**config.mk**
```make
export PLATFORM = asap7
export DESIGN_NAME = uart_receiver
export DESIGN_NICKNAME = d
export VERILOG_FILES = /design/src/rtl/uart_receiver.sv
export SDC_FILE = /design/constraint.sdc
export NUM_CORES = 1
export LEC_CHECK = 0
export BUFFER_PORTS_ARGS = -buffer_cell BUFx2_ASAP7_75t_R
export CAP_MARGIN = 10
export CORE_MARGIN = 0.5
export CORE_UTILIZATION = 50
export CORNER = BC
export CTS_BUF_LIST = BUFx8_ASAP7_75t_R
export CTS_CLUSTER_DIAMETER = 25
export DETAILED_ROUTE_END_ITERATION = 10
export PLACE_DENSITY = 0.7
export SLEW_MARGIN = 20
export SYNTH_ARGS = -nofsm -noshare
export SYNTH_HDL_FRONTEND = slang
export SYNTH_SLANG_ARGS = --single-unit
```
**constraint.sdc**
```tcl
# times in ps, capacitances in fF
create_clock -name clk -period 215 [get_ports clk]
set_input_delay 21.5 -clock clk [delete_from_list [all_inputs] [get_ports clk]]
set_output_delay 21.5 -clock clk [all_outputs]
set_load 10 [all_outputs]
```
**src/rtl/uart_receiver.sv**
```systemverilog
// UART receiver: oversampled by s_tick, LSB-first frame of one start bit, DATA_WIDTH data bits
// and one stop bit. Outputs are registered; rx_done_tick pulses for one clk per completed frame.
module uart_receiver #(
  parameter int unsigned DATA_WIDTH = 4,
  parameter int unsigned TIME       = 16
) (
  input  logic                  clk,
  input  logic                  reset,
  input  logic                  rx,
  input  logic                  s_tick,
  output logic [DATA_WIDTH-1:0] dout,
  output logic                  rx_done_tick,
  output logic                  frame_err
);

  localparam int unsigned TickW = $clog2(TIME);
  localparam int unsigned BitW  = $clog2(DATA_WIDTH) + 1;

  localparam logic [TickW-1:0] TickMid = TickW'(TIME / 2 - 1);
  localparam logic [TickW-1:0] TickEnd = TickW'(TIME - 1);
  localparam logic [BitW-1:0]  BitLast = BitW'(DATA_WIDTH - 1);

  typedef enum logic [1:0] {StIdle, StStart, StData, StStop} state_e;

  state_e                  state_q, state_d;
  logic [TickW-1:0]        tick_q, tick_d;
  logic [BitW-1:0]         bit_q, bit_d;
  logic [DATA_WIDTH-1:0]   shreg_q, shreg_d;
  logic [DATA_WIDTH-1:0]   dout_q, dout_d;
  logic                    done_q, done_d;
  logic                    ferr_q, ferr_d;
  logic                    rx_meta_q, rx_s_q;

  // Synchronizer flops reset to the idle-high line level so reset never looks like a start bit.
  always_ff @(posedge clk or negedge reset) begin
    if (!reset) begin
      rx_meta_q <= 1'b1;
      rx_s_q    <= 1'b1;
      state_q   <= StIdle;
      tick_q    <= '0;
      bit_q     <= '0;
      shreg_q   <= '0;
      dout_q    <= '0;
      done_q    <= 1'b0;
      ferr_q    <= 1'b0;
    end else begin
      rx_meta_q <= rx;
      rx_s_q    <= rx_meta_q;
      state_q   <= state_d;
      tick_q    <= tick_d;
      bit_q     <= bit_d;
      shreg_q   <= shreg_d;
      dout_q    <= dout_d;
      done_q    <= done_d;
      ferr_q    <= ferr_d;
    end
  end

  always_comb begin
    state_d = state_q;
    tick_d  = tick_q;
    bit_d   = bit_q;
    shreg_d = shreg_q;
    dout_d  = dout_q;
    ferr_d  = ferr_q;
    done_d  = 1'b0;
    unique case (state_q)
      StIdle: begin
        if (!rx_s_q) begin
          state_d = StStart;
          tick_d  = '0;
        end
      end
      StStart: begin
        if (s_tick) begin
          if (tick_q == TickMid) begin
            // A start bit that is high again at mid-bit was a glitch.
            if (!rx_s_q) begin
              state_d = StData;
              tick_d  = '0;
              bit_d   = '0;
            end else begin
              state_d = StIdle;
            end
          end else begin
            tick_d = tick_q + TickW'(1);
          end
        end
      end
      StData: begin
        if (s_tick) begin
          if (tick_q == TickEnd) begin
            tick_d  = '0;
            shreg_d = {rx_s_q, shreg_q[DATA_WIDTH-1:1]};
            if (bit_q == BitLast) begin
              state_d = StStop;
            end else begin
              bit_d = bit_q + BitW'(1);
            end
          end else begin
            tick_d = tick_q + TickW'(1);
          end
        end
      end
      StStop: begin
        if (s_tick) begin
          if (tick_q == TickEnd) begin
            dout_d  = shreg_q;
            ferr_d  = ~rx_s_q;
            done_d  = 1'b1;
            state_d = StIdle;
          end else begin
            tick_d = tick_q + TickW'(1);
          end
        end
      end
      default: state_d = StIdle;
    endcase
  end

  assign dout         = dout_q;
  assign rx_done_tick = done_q;
  assign frame_err    = ferr_q;

endmodule

```
# Yosys cells after proc, flatten, opt, wreduce, memory -nomap -nowiden
# Index checks and enable logic that the tools add are counted.
# word_totals
ff_bits,21
in_bits,4
output_inout_bits,6
word_cells,64
# op_classes
add_sub_neg,2
n_eq_ne,17
muxes,28
bitwise,1
reduce_logical,7
# op_table
cell,count
4-bit two-way mux,7
"2-bit != test, second input constant",11
2-bit two-way mux,9
3-bit two-way mux,6
4-bit one-hot mux with 4 select lines,1
2-bit one-hot mux with 4 select lines,1
8-bit AND reduction,1
7-bit AND reduction,1
3-bit one-hot mux with 2 select lines,1
3-bit AND reduction,2
"4-bit by 1-bit adder with 4-bit output, second input constant",1
"2-bit equality test, second input constant",2
"4-bit by 3-bit equality test with 1-bit output, second input constant",1
"4-bit equality test, second input constant",1
4-bit AND reduction,1
"3-bit by 1-bit adder with 3-bit output, second input constant",1
"3-bit by 2-bit equality test with 1-bit output, second input constant",1
1-bit two-way mux,3
"2-bit by 1-bit equality test with 1-bit output, second input constant",1
2-bit logical NOT,1
2-bit nonzero test,1
1-bit NOT,1

# Depth between registers and ports, before layout
# Gate-level depths: netlist (run 1).
# depth
word_depth,5
ltp_mapped,8
mapped_depth_nobuf,7

# Least setup slack after synthesis (run 1)
# OpenSTA, ideal clock, no wires.
# synth_path
path_type,register to register
startpoint,register tick_q[1]
endpoint,register ferr_q (netlist: frame_err)
setup_ps,14.7
t_arrival_ps,183.2
t_required_ps,200.3
slack_ps,17.1
stages_incl_launch_ff,8
path_buffers,0
synth_period_minus_slack_ps,197.9
path_cell_list,DFFASRHQNx1 > OR3x2 > OA211x2 > AOI211x1 > NAND3x2 > INVx6 > AND2x4 > AO21x2
# synth_via
elab_chain_cells,2
# synth_lines
item,line_no,rtl
from (decl),26,"logic [TickW-1:0] tick_q, tick_d;"
from (signal assigned),50,tick_q <= tick_d;
4-bit equality test,107,if (tick_q == TickEnd) begin
3-bit AND reduction (no line),n/a,
to (signal assigned),55,ferr_q <= ferr_d;
to (decl),31,"logic ferr_q, ferr_d;"
# Every way passes these cells.
# A chain may end at the register's enable or synchronous reset.

# Worst setup path after layout (run 1)
# layout_path
startpoint,register state_q[0]
endpoint,register ferr_q (netlist: frame_err)
# layout_via
elab_chain_cells,2
# layout_lines
item,line_no,rtl
from (decl),25,"state_e state_q, state_d;"
from (signal assigned),39,state_q <= StIdle;
from (signal assigned),49,state_q <= state_d;
2-bit equality test,67,unique case (state_q)
3-bit AND reduction (no line),n/a,
# Every way passes these cells.

==> results of run 1 <==
-- per-stage QoR --
stage	cells	hold slack, ps	util	power, uW	setup WS [ps]
after global routing	195	9.23	0.629	617	2.06
final	195	6.23	0.629	596	10.9
after global placement	188	22.6	0.604	480	14.6
after CTS	195	8.81	0.629	599	11.6
after floorplan	134	-4.29	-	461	17.1
after detailed placement	188	22.8	0.604	484	13.4
-- logic make-up (layout without fill, tap and decap cells) --
kind of cell / Yosys count / count (layout) / share of synthesized area
DFF: 21 / 21 / 0.466
and+or+nand+nor: 36 / 36 / 0.221
other: 1 / 21 / 0.00256
AOI/OAI and AO/OA: 31 / 31 / 0.202
xor gates and xnor gates: 1 / 1 / 0.00939
buffers and inverters: 24 / 43 / 0.0982
-- power by group through the flow --
stage	Sequential (uW)	Clock, uW	Combinational, uW
after floorplan	200	0	261
after global placement	206	0	274
after detailed placement	207	0	277
after CTS	205	116	278
after global routing	207	119	291
final	204	113	278
-- flip-flops by register name, indices dropped and copies added (netlist names) --
name          cells
rx_done_tick      1
tick_q            4
dout              4
state_q           2
shreg_q           4
bit_q             3
rx_meta_q         1
rx_s_q            1
frame_err         1
-- per-layer routing --
metal	track usage	wire (um)
M2	0.164	100
M3	0.151	131
M4	0.0165	14
M5	0.0209	4
M6	0	0
M7	0	0
-- placed cells by master (no fill, tap or decap), types with 2 or more instances in the layout --
cell         count
AND2x2           2
INVx2            2
BUFx8            3
INVx1           16
OR3x1            3
AO21x1           6
DFFASRHQNx1     21
AND3x1           3
OA21x2           8
AOI21x1          6
BUFx3            8
OA211x2          2
TIEHIx1         21
BUFx2           12
NAND2x1         12
OR4x1            2
AND4x1           3
OAI21x1          3
AND2x4           2
-- worst paths after layout --
path | start | endpoint | slack, ps | cells past startpoint
max in group asynchronous | reset | rx_s_q | 170 | 2
setup / recovery | state_q[0] | frame_err | 11 | 7
min in group clk | rx | rx_meta_q | 10 | 3
hold reg to reg | rx_meta_q | rx_s_q | 32 | 1
setup reg to reg | state_q[0] | frame_err | 11 | 7
hold / removal | reset | tick_q[1] | 6 | 2
-- cell type report --
| class | count | area [um^2] | area share |
|---|---|---|---|
| clock buffers | 3 | 0.525 | 0.0255 |
| clock inverters | 1 | 0.0583 | 0.00283 |
| inverters | 19 | 0.948 | 0.0460 |
| multi-input cells | 68 | 7.39 | 0.359 |
| flip-flops and latches | 21 | 7.96 | 0.386 |
| well taps | 42 | 1.22 | 0.0594 |
| tie cells | 21 | 0.919 | 0.0446 |
| repair buffers | 20 | 1.57 | 0.0764 |
==> results_dict.tcl, run 1 <==
set metrics [dict create \
    outcome "complete, no violations" \
    hp-class "input port to asynchronous set/reset pin" \
    synthArstFlopShare 1.00 \
    grtUsageTotal 0.0721 \
    synth_cells 114 \
    postLayoutCellArea_um2 20.6 \
    switching_share 0.406 \
    leakage_uw 0.0104 \
    worst_path_max_delay_cell "DFFASRHQNx1" \
    crit_fanout 10 \
    yosys_most_used_dff "DFFASRHQNx1" \
    crit_chain "INVx3 -> OA211x2 -> AOI211x1 -> NAND3x2 -> INVx6 -> AND2x4 -> AO21x2" \
    power.share.sequential 0.343 \
    drc 0 \
    path_clk_slew_ps 12 \
    ys_ff_latch 21 \
    fin_skew_ps 2.03 \
    rows 21 \
    synth_area_leaders "DFFASRHQNx1 (47%), NAND2x1 (6.1%), OA21x2 (4.8%), AOI21x1 (4.1%), INVx1 (4.1%)" \
    critPathRequiredTime_ps 235 \
    p_int_uw 354 \
    ys.warnings.count 1 \
    finalSetupTns_ps 0 \
    drv_slew 0 \
    finalCriticalPeriod_ps 204 \
    crit_path_end_kind "flop" \
    ant_nets 0 \
    wl_per_cell_um 1.28 \
    rsz0062_at_grt "no" \
    grt_max_degree 22 \
    clkPwrFrac 0.190 \
    ir_drop_mv 11.7 \
    die_w_um 6.84 \
    place_area_um2 19.8 \
    drive_gt1_frac 0.327 \
    die_h_um 6.84 \
    fillers 155 \
    cp-start-kind "flop" \
    grt-ovfl-total 0 \
    setup_viol 0 \
    start_util 0.521 \
    dr.pass1.iters 2 \
    path_delay_family "flip-flops" \
    cp_num_buf_inv 2 \
    maxCapViolCount 0 \
    vias_per_cell 5.65 \
    fin_crit_sh 0.949 \
    hpwl_um 197 \
    clockBufferDepth 2 \
    antenna_cells 0 \
    yosys.area.top_type "DFFASRHQNx1" \
    hold_buffers 3 \
    ctsResizeCount 0 \
    cts-root-buf "BUFx8" \
    routed_wl_um 250 \
    htreeDepth 1 \
    globalplace.congestion 0.486 \
    max_freq_mhz 4900 \
    core_area_um2 32.8 \
    synthDistinctLibCells 38 \
    tightest_slew_ps 71.7 \
    cts.sinks 21 \
    cts_tree "built" \
    arrival_ps 224 \
    grt_first_pass_wirelength_um 446 \
    vias 1101 \
    max_stage_delay_ps 66 \
    final_hold_viol_count 0 \
    ys_seq_area_frac 0.466 \
    synth_common_cells "DFFASRHQNx1 (21), INVx1 (16), NAND2x1 (12)" \
    nets 158 \
    post-synth-top-area-fraction 0.466 \
    synth_area_um2 17.1 \
    grt_pass1_vias 1048 \
    die_area_um2 46.8 \
    maxSlewHeadroom 0.776 \
    post-cts-setup-buffer-count 0 \
    syn_to_final_growth_pct 20.7 \
    ios 10 \
    cts_made_buffers 3 \
    switchingPower_uw 242 \
    insertion_delay_ps 35 \
    syn_avg_cell_area_um2 0.150 \
    drt_iter0_markers 1 \
    critPathKind "flop to flop" \
    yosysMostFrequentCell "DFFASRHQNx1" \
    power.density_mw_per_mm2 28900 \
    combPwrFrac 0.467 \
    io_buffers 9 \
]
No activity file was read; power rests on OpenSTA's default activity.
==> inputs of run 2 (changes only) <==
BUFFER_PORTS_ARGS = default   (was -buffer_cell BUFx2_ASAP7_75t_R)
DONT_BUFFER_PORTS = 1   (was default)
PLACE_DENSITY = 0.68   (was 0.7)
==> results_dict.tcl, run 2 (same netlist as run 1, synthesis figures left out) <==
set metrics [dict create \
    ir_drop_mv 14.0 \
    cp-start-kind "flop" \
    routed_wl_um 266 \
    rows 21 \
    switchingPower_uw 241 \
    power.share.sequential 0.330 \
    clkPwrFrac 0.186 \
    worst_path_max_delay_cell "DFFASRHQNx1" \
    power.density_mw_per_mm2 29400 \
    grt_first_pass_wirelength_um 465 \
    hold_slack_ps 2.61 \
    combPwrFrac 0.484 \
    fin_skew_ps 1.78 \
    path_clk_slew_ps 12 \
    die_w_um 6.84 \
    antenna_cells 0 \
    cp_num_buf_inv 1 \
    hpwl_um 196 \
    fin_crit_sh 0.936 \
    p_int_uw 354 \
    drive_gt1_frac 0.297 \
    wl_per_cell_um 1.40 \
    setup_viol 0 \
    cts-root-buf "BUFx8" \
    fillers 171 \
    rsz0062_at_grt "no" \
    reg2reg_depth 6 \
    maxSlewHeadroom 0.780 \
    cts.sinks 21 \
    maxCapViolCount 0 \
    grt_pass1_vias 1071 \
    switching_share 0.405 \
    ctsResizeCount 0 \
    hp-class "input port to flop" \
    cts_tree "built" \
    die_area_um2 46.8 \
    crit_path_end_kind "flop" \
    globalplace.congestion 0.511 \
    core_area_um2 32.8 \
    vias_per_cell 5.96 \
    critPathRequiredTime_ps 235 \
    drt_iter0_markers 51 \
    max_freq_mhz 4970 \
    ios 10 \
    cts_made_buffers 3 \
    htreeDepth 1 \
    wl_m4_um 19 \
    finalSetupTns_ps 0 \
    m3WireLength_um 139 \
    grtUsageTotal 0.0776 \
    nets 153 \
    finalCriticalPeriod_ps 201 \
    dr.pass1.iters 2 \
    final_cell_mix "DFFASRHQNx1 (21), TIEHIx1 (21), INVx1 (17)" \
    clockBufferDepth 2 \
    leakage_uw 0.0101 \
    max_stage_delay_ps 65 \
    drv_slew 0 \
    cp_num_cells 6 \
    die_h_um 6.84 \
    holdPathStages 3 \
    grt-ovfl-total 0 \
    crit_chain "AND2x4 -> AOI211x1 -> NAND3x2 -> INVx6 -> NAND2x1 -> OA21x2" \
    outcome "complete, no violations" \
    final_hold_viol_count 0 \
    syn_to_final_growth_pct 18.5 \
    m2_length_um 100 \
    hold_buffers 6 \
    grt_max_degree 22 \
    tightest_slew_ps 70.3 \
    io_buffers 0 \
    start_util 0.521 \
    ant_nets 0 \
    drc 0 \
    critPathKind "flop to flop" \
    insertion_delay_ps 34 \
    vias 1132 \
    crit_fanout 10 \
    arrival_ps 222 \
    path_delay_family "flip-flops" \
    post-cts-setup-buffer-count 0 \
]
-- run 2: routing by layer --
layer  global-route usage  part of all wire  vias up
M7                      0                 0        -
M6                      0                 0        0
M5                 0.0282             0.026        0
M4                 0.0165             0.071        8
M3                  0.159              0.52       63
M2                  0.177              0.38      629
M1                      -                 -      432
-- run 2: cell type report --
class	instances	area, um^2	share of cell area
clock inverters	1	0.0437	0.00216
flip-flops and latches	21	7.96	0.393
tie cells	21	0.919	0.0454
repair buffers	15	1.22	0.0605
well taps	42	1.22	0.0605
multi-input cells	68	7.39	0.365
clock buffers	3	0.525	0.0259
inverters	19	0.948	0.0468
-- run 2: power by group through the flow --
stage	combinational, uW	clock (uW)	sequential [uW]
2_1_floorplan	261	0	200
3_3_place_gp	278	0	198
3_5_place_dp	281	0	199
4_1_cts	287	112	197
5_1_grt	301	116	199
6_report	288	110	197
-- run 2: worst paths after layout --
check | from | to | slack [ps]
max in group asynchronous | reset | rx_s_q | 173
setup reg to reg | state_q[0] | dout[1] | 14
hold reg to reg | rx_meta_q | rx_s_q | 32
hold / removal | s_tick | tick_q[1] | 3
setup / recovery | state_q[0] | dout[1] | 14
min in group asynchronous | reset | tick_q[3] | 7
-- run 2: through the flow --
step                total power [uW]  area (um^2)  utilization  std cells  worst slack (ps)
floorplan                        461         17.9            -        134              17.1
global placement                 477         19.2        0.587        180              22.3
detailed placement               480         19.2        0.587        180              18.3
CTS                              596         20.2        0.618        190              16.0
global route                     616         20.2        0.618        190              8.21
finish                           595         20.2        0.618        190              13.7
-- run 2: tightest hold or removal path, delay by kind of cell --
kind	cells	cell delay, ps
simple gates	3	27
